File: src/rtl/alu_pkg.sv
// Shared definitions for the alu_4bit issue/writeback controller slice:
// opcode encodings, widths, FSM states and the instruction register layout.
`timescale 1ns/1ps
package alu_pkg;

    localparam int DATA_W    = 4;
    localparam int NUM_REGS  = 4;
    localparam int REG_IDX_W = 2;

    localparam logic [2:0] OP_AND   = 3'b000;
    localparam logic [2:0] OP_OR    = 3'b001;
    localparam logic [2:0] OP_ADD   = 3'b010;
    localparam logic [2:0] OP_NAND  = 3'b011;
    localparam logic [2:0] OP_NOR   = 3'b100;
    localparam logic [2:0] OP_LOADI = 3'b101;
    localparam logic [2:0] OP_SUB   = 3'b110;
    localparam logic [2:0] OP_SLT   = 3'b111;

    typedef enum logic [1:0] {
        ST_IDLE,
        ST_EXEC,
        ST_WB
    } state_e;

    typedef struct packed {
        logic [2:0]           op;
        logic [REG_IDX_W-1:0] rd;
        logic [REG_IDX_W-1:0] rs;
        logic [REG_IDX_W-1:0] rt;
    } instr_t;

endpackage

File: src/rtl/alu_regfile.sv
// Small register file: one synchronous write port, two operand read
// ports and a debug read port, all reads combinational.
`timescale 1ns/1ps
module alu_regfile #(
    parameter int DATA_W   = alu_pkg::DATA_W,
    parameter int NUM_REGS = alu_pkg::NUM_REGS,
    parameter int IDX_W    = alu_pkg::REG_IDX_W
) (
    input  logic              clk_i,
    input  logic              rst_i,
    input  logic              we_i,
    input  logic [IDX_W-1:0]  waddr_i,
    input  logic [DATA_W-1:0] wdata_i,
    input  logic [IDX_W-1:0]  raddr_a_i,
    output logic [DATA_W-1:0] rdata_a_o,
    input  logic [IDX_W-1:0]  raddr_b_i,
    output logic [DATA_W-1:0] rdata_b_o,
    input  logic [IDX_W-1:0]  dbg_addr_i,
    output logic [DATA_W-1:0] dbg_data_o
);

    logic [DATA_W-1:0] mem_q [NUM_REGS];

    always_ff @(posedge clk_i) begin
        if (rst_i) begin
            for (int i = 0; i < NUM_REGS; i++) begin
                mem_q[i] <= '0;
            end
        end else if (we_i) begin
            mem_q[waddr_i] <= wdata_i;
        end
    end

    assign rdata_a_o  = mem_q[raddr_a_i];
    assign rdata_b_o  = mem_q[raddr_b_i];
    assign dbg_data_o = mem_q[dbg_addr_i];

endmodule

File: src/rtl/alu_4bit_issue_ctrl.sv
// Issue/writeback controller for alu_4bit: IDLE -> EXEC -> WB, one
// instruction per three cycles, with a sticky overflow status bit.
`timescale 1ns/1ps
module alu_4bit_issue_ctrl #(
    parameter int DATA_W   = 4,
    parameter int NUM_REGS = 4
) (
    input  logic                          Clock,
    input  logic                          Reset,
    input  logic                          InValid,
    output logic                          InReady,
    input  logic [2:0]                    InOp,
    input  logic [alu_pkg::REG_IDX_W-1:0] InRd,
    input  logic [alu_pkg::REG_IDX_W-1:0] InRs,
    input  logic [alu_pkg::REG_IDX_W-1:0] InRt,
    output logic [DATA_W-1:0]             AluA,
    output logic [DATA_W-1:0]             AluB,
    output logic [2:0]                    AluOp,
    input  logic [DATA_W-1:0]             AluResult,
    input  logic                          AluZero,
    input  logic                          AluOverflow,
    output logic                          DoneValid,
    output logic [alu_pkg::REG_IDX_W-1:0] DoneRd,
    output logic [DATA_W-1:0]             DoneResult,
    output logic                          DoneZero,
    output logic                          DoneOverflow,
    output logic                          OverflowSticky,
    input  logic                          ClearSticky,
    input  logic [alu_pkg::REG_IDX_W-1:0] DbgAddr,
    output logic [DATA_W-1:0]             DbgData
);

    import alu_pkg::*;

    state_e                state_q, state_d;
    instr_t                ir_q;
    logic [REG_IDX_W-1:0]  rd_q;
    logic [DATA_W-1:0]     res_q;
    logic                  zero_q;
    logic                  ovf_q;
    logic                  sticky_q, sticky_d;

    logic                  accept;
    logic                  is_loadi;
    logic [DATA_W-1:0]     imm;
    logic [DATA_W-1:0]     rs_data;
    logic [DATA_W-1:0]     rt_data;
    logic [DATA_W-1:0]     cap_res;
    logic                  cap_zero;
    logic                  cap_ovf;

    alu_regfile #(
        .DATA_W   (DATA_W),
        .NUM_REGS (NUM_REGS),
        .IDX_W    (REG_IDX_W)
    ) u_rf (
        .clk_i      (Clock),
        .rst_i      (Reset),
        .we_i       (state_q == ST_WB),
        .waddr_i    (rd_q),
        .wdata_i    (res_q),
        .raddr_a_i  (ir_q.rs),
        .rdata_a_o  (rs_data),
        .raddr_b_i  (ir_q.rt),
        .rdata_b_o  (rt_data),
        .dbg_addr_i (DbgAddr),
        .dbg_data_o (DbgData)
    );

    always_comb begin
        state_d = state_q;
        InReady = 1'b0;
        accept  = 1'b0;
        unique case (state_q)
            ST_IDLE: begin
                InReady = !Reset;
                accept  = InValid && !Reset;
                if (accept) begin
                    state_d = ST_EXEC;
                end
            end
            ST_EXEC: state_d = ST_WB;
            ST_WB:   state_d = ST_IDLE;
            default: state_d = ST_IDLE;
        endcase
    end

    assign is_loadi = (ir_q.op == OP_LOADI);
    assign imm      = DATA_W'({ir_q.rs, ir_q.rt});

    // LOADI parks the ALU on AND 0,0 and substitutes the immediate.
    always_comb begin
        AluA  = '0;
        AluB  = '0;
        AluOp = OP_AND;
        if (state_q == ST_EXEC && !Reset && !is_loadi) begin
            AluA  = rs_data;
            AluB  = rt_data;
            AluOp = ir_q.op;
        end
    end

    assign cap_res  = is_loadi ? imm : AluResult;
    assign cap_zero = is_loadi ? (imm == '0) : AluZero;
    assign cap_ovf  = is_loadi ? 1'b0 : AluOverflow;

    always_comb begin
        sticky_d = sticky_q;
        if (ClearSticky) begin
            sticky_d = 1'b0;
        end
        if (state_q == ST_WB && ovf_q) begin
            sticky_d = 1'b1;
        end
    end

    always_ff @(posedge Clock) begin
        if (Reset) begin
            state_q  <= ST_IDLE;
            ir_q     <= '0;
            rd_q     <= '0;
            res_q    <= '0;
            zero_q   <= 1'b0;
            ovf_q    <= 1'b0;
            sticky_q <= 1'b0;
        end else begin
            state_q  <= state_d;
            sticky_q <= sticky_d;
            if (accept) begin
                ir_q <= '{op: InOp, rd: InRd, rs: InRs, rt: InRt};
            end
            if (state_q == ST_EXEC) begin
                rd_q   <= ir_q.rd;
                res_q  <= cap_res;
                zero_q <= cap_zero;
                ovf_q  <= cap_ovf;
            end
        end
    end

    assign DoneValid      = (state_q == ST_WB) && !Reset;
    assign DoneRd         = rd_q;
    assign DoneResult     = res_q;
    assign DoneZero       = zero_q;
    assign DoneOverflow   = ovf_q;
    assign OverflowSticky = sticky_q;

endmodule

File: config.mk
export PLATFORM = ihp-sg13g2
export DESIGN_NAME = alu_4bit_issue_ctrl
export DESIGN_NICKNAME = d
export VERILOG_FILES = /design/src/rtl/alu_pkg.sv /design/src/rtl/alu_regfile.sv /design/src/rtl/alu_4bit_issue_ctrl.sv
export SDC_FILE = /design/constraint.sdc
export NUM_CORES = 1
export LEC_CHECK = 0
export ABC_CLOCK_PERIOD_IN_PS = 1350
export BUFFER_PORTS_ARGS = -buffer_cell sg13g2_buf_2
export CAP_MARGIN = 20
export CORE_ASPECT_RATIO = 0.7
export CORE_MARGIN = 20
export CORE_UTILIZATION = 40
export CTS_CLUSTER_DIAMETER = 40
export CTS_CLUSTER_SIZE = 8
export DETAILED_ROUTE_END_ITERATION = 6
export GPL_TIMING_DRIVEN = 0
export PLACE_DENSITY = 0.66
export SYNTH_ARGS = -nofsm -noshare
export SYNTH_HDL_FRONTEND = slang
export SYNTH_SLANG_ARGS = --single-unit
File: constraint.sdc
create_clock -name Clock -period 1.35 [get_ports Clock]
set_input_delay 0.135 -clock Clock [delete_from_list [all_inputs] [get_ports Clock]]
set_output_delay 0.135 -clock Clock [all_outputs]
set_load 0.005 [all_outputs]
==> run metrics, run 1 <==
status=finished, final reports clean; Final Cell Area=4820 um2; Layout Utilization=51.7%; die area=approximately 19000 um2; WP data required=1460 ps; relative slew slack=87.2%; commonest non-fill, non-tap cells in the layout=47 x buf_2, 40 x tiehi, 38 x dfrbpq_1, 28 x nor2b_1, 22 x mux2_1; VDD IR-drop max=around 3500 uV; CP Launch Type=flop; first-pass GRT wire length=11.7 mm; critical path type=reg -> reg; fmax=0.789 GHz; Diodes inserted=0; fin crit share=93.8%; average wire per standard cell=approximately 27 um; NetSw=roughly 0.00038 W; Arr. time, crit path=roughly 1400 ps; fin. max-slew vios=0; clock share of power=21.0%; skew final=3.06 ps; Pint=0.00203 W; DR vias/cell=~5.4; largest net degree at the start of global routing=9; GR peak layer=Metal2; Metal3 Track Usage GR=between 10% and 20%; setup TNS=0 ps; Power Total=roughly 0.0024 W; final setup margin=83.1 ps; Place WS=-23.9 ps; Tap Cells=0; grt ovf=0; # rows=21; IO Count=47; area grow syn2layout=23.3%; final WL=7.74 mm; commonest non-fill, non-tap cell in the layout=buf_2; Clock Latency Late Sink=230 ps; dpl hpwl=6.12 mm; MaxCap Viol Count=0; Root Driver=buf_4; CTS tree=built; share of cells above drive strength 1=24.6%; Finish-stage setup viols=0; Metal2 GRT Util=12.4%; DP Area=4660 um2; Worst Reg2Reg Path Length in Cells=7; Flop pwr share=70.1%; Slew @ Worst Pin=~320 ps; r2r startpoint=state_q[1]; port bufs=44; Post-CTS Hold Buffers=0; die width=158 um; Syn Inst Count=between 150 and 200; detailed-router iteration count before antenna repair=3; Via Count=1561; reg2reg setup slack=80 ps; clk sinks=40; initial antenna violation count=0; Metal4 Use GR=0%; sequential share of the synthesized area=50.1%; min-delay worst type=in -> reg; clk buf depth=2; hold path endpoint=DoneOverflow; Yosys cell types=29; Seq cells post-synth=40; P_leak=~300 nW; Layout Nets=312; gpl congestion=0.497; CP endpoint kind=flop; max-fanout violation count=0; vias in the first global route=approximately 1800; GRT Util Overall=5.62%; synthesized area per cell=21.0 um2; crit path time final=about 1300 ps; CP Launch Point=state_q[1]; Final Hold Vio Count=0; crit-path max FO=8; Power Density=500 nW/um2; combinational share of power=9.0%; synth warn=1; sw frac=~16%; reg-to-reg endpoint=imm[1]; hold depth=3; Hold Path Origin=AluOverflow; Mapped Area=3910 um2; DRC=0; Starting Density=41.9%; Routed Antenna Nets=0; drt initial violations=48; Reg clk slew, reported paths=roughly 40 ps; RSZ-0062 raised after global routing=no; core area=9340 um2; H-tree levels=3; cts bufs inserted=9; die height=123 um
## cell families (layout without fill, tap and decap cells)
family / count (synthesis) / after routing / synth area share (%)
flip-flops: 40 / 40 / 50.1
other: 1 / 40 / 0.186
buffers and inverters: 22 / 86 / 5.29
AND/OR/NAND/NOR: 71 / 71 / 18.2
multiplexers: 34 / 34 / 21.9
AO/OA/AOI/OAI: 18 / 18 / 4.27
## timing repair
action                                  4_1_cts  5_1_grt
setup buffers                                 1        1
pin swaps                                     0        0
gates cloned                                  0        0
resized for setup                             5        2
endpoints found under the setup margin       22       17
## layout make-up
class / count / area [um2]
Tie cell: 40 / 290
Multi-Input combinational cell: 123 / 1740
Inverter: 10 / 54.4
Sequential cell: 40 / 1960
Timing Repair Buffer: 55 / 494
Clock buffer: 9 / 131
Buffer: 12 / 154
Fill cell: 551 / 4510
## registers in the layout, summed over array words and instances (netlist names), named ones only
signal	cells
ir_q	5
imm	4
state_q	2
DoneOverflow	1
DoneResult	4
DoneRd	2
u_rf.mem_q	16
OverflowSticky	1
DoneZero	1
## synthesized netlist by cell type
master	n	area, um2
dfrbpq_1	40	1960
nor2b_1	28	254
mux2_1	22	399
mux4_1	12	457
inv_1	10	54.4
nor3_1	10	90.7
o21ai_1	9	81.6
a21oi_1	8	72.6
buf_1	7	50.8
nand2_1	5	36.3
nor2_1	5	36.3
and3_1	4	50.8
nand4_1	4	43.5
and2_1	2	18.1
buf_2	2	18.1
nand2b_2	2	29.0
nand3_1	2	18.1
nor3_2	2	32.7
nor4_2	2	43.5
a21o_1	1	12.7
buf_16	1	45.4
buf_4	1	14.5
buf_8	1	23.6
nand2_2	1	10.9
nand2b_1	1	9.07
nand3b_1	1	12.7
nor2b_2	1	12.7
or4_1	1	14.5
tiehi	1	7.26
## critical path, stage by stage, from the launching register on
cell	delay, ps
dfrbpq_2	200
buf_16	80
buf_4	90
nor3_2	100
and2_1	130
buf_8	80
buf_1	230
mux2_1	230
## power groups by stage
stage          Clock (W)  Sequential [W]  Combinational (W)
2_1_floorplan          0         0.00170           0.000154
3_3_place_gp           0         0.00171           0.000206
3_5_place_dp           0         0.00171           0.000213
4_1_cts         0.000525         0.00169           0.000216
5_1_grt         0.000563         0.00169           0.000235
6_report        0.000506         0.00169           0.000216
## layer usage
metal   up-vias  wire, um
Metal1      871         -
Metal4        0        78
Metal5        -         0
Metal2      678      3820
Metal3       12      3840
## metrics by stage
step / instances / hold WS, ps
final: 289 / 82.9
after global routing: 289 / 71.3
after CTS: 288 / 76.0
after detailed placement: 278 / 291
after global placement: 269 / 285
after floorplan: 225 / 249
## worst max path at each step
stage,end,slack [ps],cells past startpoint
final,imm[1],80,7
after global routing,AluA[3],5,8
after CTS,AluB[1],20,8
after detailed placement,flop,-20,7
after global placement,AluB[3],260,5
after floorplan,u_rf.mem_q[1][0],470,4
No activity file was read; power rests on OpenSTA's default activity.
==> run 2, diff against run 1 <==
- ABC_CLOCK_PERIOD_IN_PS: 1350 -> 1600
- clock period: 1.35 -> 1.6 ns (I/O delays scaled with it)
==> run metrics, run 2 (synthesis results as in run 1) <==
status=finished, final reports clean (unchanged); RSZ-0062 raised after global routing=no (unchanged); CTS tree=built (unchanged); IO Count=47 (unchanged); critical path type=reg -> out (was reg -> reg); CP Launch Type=flop (unchanged); fin. max-slew vios=0 (unchanged); biggest regs=u_rf.mem_q: 16 flops, ir_q: 5 flops (unchanged); DP Area=4660 um2 (unchanged); GRT Util Overall=5.60% (was 5.62%); Final Hold Vio Count=0 (unchanged); Layout Nets=311 (was 312); Diodes inserted=0 (unchanged); min-delay worst type=in -> reg (unchanged); Metal3 WL=3.87 mm (was 3.84 mm); reg-to-reg endpoint=imm[1] (unchanged); fmax=approximately 0.68 GHz; Final Cell Area=4800 um2 (was 4820 um2); Arr. time, crit path=1310 ps (was 1370 ps); share of cells above drive strength 1=23.3% (was 24.6%); Clock Latency Late Sink=230 ps (about the same); initial antenna violation count=0 (unchanged); Metal2 wire length=3.79 mm (was 3.82 mm); crit path time final=between 1000 and 1500 ps; die width=158 um (unchanged); Metal4 wire length=90 um (was 78 um); clk buf depth=2 (unchanged); Finish-stage setup viols=0 (unchanged); WP data required=1440 ps (was 1460 ps); Post-CTS Hold Buffers=0 (unchanged); Reg clk slew, reported paths=40 ps (about the same); clk sinks=40 (unchanged); max-fanout violation count=0 (unchanged); Starting Density=41.9% (unchanged); gpl congestion=0.497 (unchanged); final WL=7.75 mm (was 7.74 mm); Root Driver=buf_4 (unchanged); r2r startpoint=state_q[1] (unchanged); Post-Layout Cell Count=288 (was 289); hold_ws=107 ps (was 82.9 ps); hold path endpoint=DoneOverflow (unchanged); detailed-router iteration count before antenna repair=4 (was 3); Tap Cells=0 (unchanged); dpl hpwl=6.12 mm (unchanged); grt ovf=0 (unchanged); # rows=21 (unchanged); Via Count=1586 (was 1561); area grow syn2layout=22.7% (was 23.3%); DP Cell Count=278 (unchanged); largest net degree at the start of global routing=9 (unchanged); max reg flops=16 (unchanged); die height=123 um (unchanged); fin crit share=92.0%; Power Density=424 nW/um2 (was 500 nW/um2); CP endpoint kind=output port (was flop); first-pass GRT wire length=11.6 mm (was 11.7 mm); Worst Reg2Reg Path Length in Cells=7 (unchanged); DRC=0 (unchanged); Routed Antenna Nets=0 (unchanged); port bufs=44 (unchanged); commonest non-fill, non-tap cells in the layout=47 x buf_2, 40 x dfrbpq_1, 40 x tiehi, 28 x nor2b_1, 22 x mux2_1 (was 47 x buf_2, 40 x tiehi, 38 x dfrbpq_1, 28 x nor2b_1, 22 x mux2_1); setup TNS=0 ps (unchanged); skew final=3.42 ps (was 3.06 ps); relative slew slack=87.5% (was 87.2%); P_leak=302 nW (was 301 nW); core area=9340 um2 (unchanged); CP Cell Sequence=buf_16 > buf_1 > nor2b_2 > nand3_1 > buf_1 > buf_2 > nor2b_1 > buf_2 (was buf_16 > buf_4 > nor3_2 > and2_1 > buf_8 > buf_1 > mux2_1); die area=19400 um2 (unchanged); average wire per standard cell=26.9 um (was 26.8 um); Layout Utilization=51.4% (was 51.7%); Worst path max stage delay=210 ps (was 230 ps); commonest non-fill, non-tap cell in the layout=buf_2 (unchanged); hold depth=3 (unchanged); MaxCap Viol Count=0 (unchanged); drt initial violations=59 (was 48); Slew @ Worst Pin=314 ps (was 322 ps); vias in the first global route=1758 (was 1763); Top reg by flops=u_rf.mem_q (unchanged); crit-path max FO=8 (unchanged); reg2reg setup slack=220 ps (was 80 ps); Hold Path Origin=AluOverflow (unchanged); cts bufs inserted=9 (unchanged); DR vias/cell=5.51 (was 5.40); H-tree levels=3 (unchanged); Fillers=549 (was 551); VDD IR-drop max=4750 uV (was 3530 uV); crit path max-delay cell type=dfrbpq_1 (was buf_1)
-- run 2: worst max path at each step --
stage | to | start | cells past startpoint | slack (ps)
floorplan | u_rf.mem_q[1][0] | state_q[1] | 4 | 720
global placement | AluB[3] | state_q[0] | 5 | 480
detailed placement | flop | state_q[1] | 7 | 230
CTS | AluB[1] | state_q[1] | 8 | 40
global route | AluB[1] | state_q[1] | 8 | 20
finish | AluB[1] | state_q[1] | 8 | 130
-- run 2: per-layer routing --
metal	up-vias	share of wire, %	global-route usage [%]
Metal2	701	49	12.3
Metal1	870	-	-
Metal5	-	0	0
Metal4	0	1.2	0
Metal3	15	50	10.3
-- run 2: area by class of cell --
cell class | count | area, um2 | share of cell area [%]
Sequential cell | 40 | 1960 | 40.8
Buffer | 12 | 152 | 3.18
Tie cell | 40 | 290 | 6.05
Clock buffer | 9 | 131 | 2.72
Timing Repair Buffer | 54 | 474 | 9.87
Inverter | 10 | 54.4 | 1.13
Multi-Input combinational cell | 123 | 1740 | 36.2
-- run 2: timing repair --
item	CTS	global route
cloned	0	0
setup buffers	0	1
resized for setup	1	0
endpoints found under the setup margin	1	8
-- run 2: per-stage QoR --
stage | worst slack [ps] | total power, W
after floorplan | 718 | 0.00156
after CTS | 35.6 | 0.00205
after global placement | 480 | 0.00162
after global routing | 19.0 | 0.00210
after detailed placement | 226 | 0.00162
final | 127 | 0.00204
-- run 2: report_power, final --
| part | switching, W | total (W) | internal, W |
|---|---|---|---|
| sequential | 0.0000267 | 0.00143 | 0.00140 |
| combinational | 0.0000720 | 0.000181 | 0.000109 |
| clock | 0.000223 | 0.000430 | 0.000206 |
-- run 2: critical path, delay by kind of cell (launching register included) --
kind                   cells  cell delay, ps
buffers and inverters      5             610
DFF                        1             210
and+or+nand+nor            3             260
==> run 3, diff against run 2 <==
- SETUP_SLACK_MARGIN: not set -> 0.4
==> run metrics, run 3 (synthesis results as in run 1) <==
drt initial violations=64 (was 59); max-fanout violation count=0 (unchanged); min-delay worst type=in -> reg (unchanged); NetSw=0.000329 W (was 0.000322 W); fin crit share=76.5% (was 92.0%); Top reg by flops=u_rf.mem_q (unchanged); VDD IR-drop max=2990 uV (was 4750 uV); Diodes inserted=0 (unchanged); area grow syn2layout=28.5% (was 22.7%); grt ovf=0 (unchanged); CP top delay family=buffers and inverters (unchanged); combinational share of power=9.7% (was 8.9%); Root Driver=buf_4 (unchanged); initial antenna violation count=0 (unchanged); # rows=21 (unchanged); GRT Util Overall=5.65% (was 5.60%); CP Cell Sequence=buf_16 > buf_16 > nor2b_2 > nand3_1 > buf_2 > buf_8 > nor2b_1 > buf_2 (was buf_16 > buf_1 > nor2b_2 > nand3_1 > buf_1 > buf_2 > nor2b_1 > buf_2); Final Hold Vio Count=0 (unchanged); Fillers=538 (was 549); fmax=0.817 GHz (was 0.679 GHz); clock share of power=21.0% (was 21.1%); H-tree levels=3 (unchanged); share of cells above drive strength 1=29.9% (was 23.3%); DP Area=4660 um2 (unchanged); MaxCap Viol Count=0 (unchanged); clk sinks=40 (unchanged); Pint=0.00173 W (was 0.00171 W); Starting Density=41.9% (unchanged); CP endpoint kind=output port (unchanged); average wire per standard cell=26.5 um (was 26.9 um); Slew @ Worst Pin=305 ps (was 314 ps); Via Count=1621 (was 1586); Metal2 wire length=3.94 mm (was 3.79 mm); vias in the first global route=1787 (was 1758); crit-path max FO=8 (unchanged); Layout Utilization=53.8% (was 51.4%); gpl congestion=0.497 (unchanged); commonest non-fill, non-tap cells in the layout=51 x buf_2, 40 x tiehi, 38 x dfrbpq_1, 22 x mux2_1, 21 x nor2b_1 (was 47 x buf_2, 40 x dfrbpq_1, 40 x tiehi, 28 x nor2b_1, 22 x mux2_1); Arr. time, crit path=1060 ps (was 1310 ps); relative slew slack=87.8% (was 87.5%); DRC=0 (unchanged); P_leak=292 nW (was 302 nW); Metal4 wire length=126 um (was 90 um); biggest regs=u_rf.mem_q: 16 flops, ir_q: 5 flops (unchanged); final WL=7.91 mm (was 7.75 mm); die height=123 um (unchanged); IO Count=47 (unchanged); Reg clk slew, reported paths=40 ps (about the same); CP Launch Type=flop (unchanged); Flop pwr share=69.3% (was 70.0%); clk buf depth=2 (unchanged); Finish-stage setup viols=0 (unchanged); CTS tree=built (unchanged); cts bufs inserted=9 (unchanged); core area=9340 um2 (unchanged); Final Cell Area=5020 um2 (was 4800 um2); max reg flops=16 (unchanged); skew final=3.59 ps (was 3.42 ps); detailed-router iteration count before antenna repair=4 (unchanged); port bufs=44 (unchanged); die width=158 um (unchanged); commonest non-fill, non-tap cell in the layout=buf_2 (unchanged); crit path max-delay cell type=dfrbpq_2 (was dfrbpq_1); Power Density=410 nW/um2 (was 424 nW/um2); fin. max-slew vios=0 (unchanged); dpl hpwl=6.12 mm (unchanged); reg2reg setup slack=450 ps (was 220 ps); Worst path max stage delay=200 ps (was 210 ps); crit path time final=1220 ps (was 1470 ps); sw frac=16.0% (was 15.8%); Clock Latency Late Sink=230 ps (about the same); largest net degree at the start of global routing=9 (unchanged); critical path type=reg -> out (unchanged); Metal3 WL=3.84 mm (was 3.87 mm); setup TNS=0 ps (unchanged); DR vias/cell=5.44 (was 5.51); Post-CTS Hold Buffers=0 (unchanged); WP data required=1440 ps (about the same); RSZ-0062 raised after global routing=yes (was no); first-pass GRT wire length=11.8 mm (was 11.6 mm); Routed Antenna Nets=0 (unchanged); die area=19400 um2 (unchanged); Layout Nets=321 (was 311); Tap Cells=0 (unchanged); status=finished, final reports clean (unchanged); Critical path buffers and inverters=5 (unchanged)
## run 3: cell count changes in the layout (fill, tap and decap cells not counted), moves of 2 or more
| cell | change |
|---|---|
| nor2_1 | -3 |
| dfrbpq_2 | +2 |
| dfrbpq_1 | -2 |
| buf_2 | +4 |
| nor2b_2 | +7 |
| nor2_2 | +3 |
| buf_8 | +4 |
| nor2b_1 | -7 |
## run 3: routing by layer
layer   part of all wire [%]  GRT usage (%)
Metal2                    50           12.4
Metal3                    49           10.3
Metal4                   1.6              0
Metal5                     0              0
## run 3: path summary, 6_finish.rpt
path,startpoint,to,cells past startpoint
min reg2reg,ir_q[5],DoneRd[1],2
max,state_q[1],AluB[0],8
min,AluOverflow,DoneOverflow,3
max reg2reg,state_q[1],u_rf.mem_q[1][2],7
## run 3: layout make-up
type,instances,area (um2),share of cell area (%)
Clock buffer,9,131,2.60
Inverter,10,54.4,1.08
Buffer,12,158,3.14
Timing Repair Buffer,64,651,13.0
Tie cell,40,290,5.78
Multi-Input combinational cell,123,1780,35.4
Sequential cell,40,1960,39.1
## run 3: power groups by stage
stage / Sequential [W] / Combinational, W / Clock (W)
floorplan: 0.00143 / 0.000130 / 0
global placement: 0.00144 / 0.000174 / 0
detailed placement: 0.00144 / 0.000180 / 0
CTS: 0.00143 / 0.000191 / 0.000443
global route: 0.00143 / 0.000215 / 0.000475
finish: 0.00143 / 0.000199 / 0.000432
## run 3: worst min-delay path, delay by kind of cell
family	cells	cell delay, ps
buffers and inverters	1	60
AO/OA/AOI/OAI	1	50
AND/OR/NAND/NOR	1	30
## run 3: timing repair
item / 4_1_cts / 5_1_grt
setup buffers: 5 / 6
pin swaps: 0 / 3
setup endpoints to repair: 29 / 24
gates resized for setup: 20 / 10
## run 3: through the flow
stage	instances	setup WS [ps]	total power (W)	hold WS (ps)
floorplan	225	718	0.00156	271
global placement	269	480	0.00162	285
detailed placement	278	226	0.00162	291
CTS	292	359	0.00206	101
global route	298	301	0.00212	96.3
finish	298	376	0.00206	109
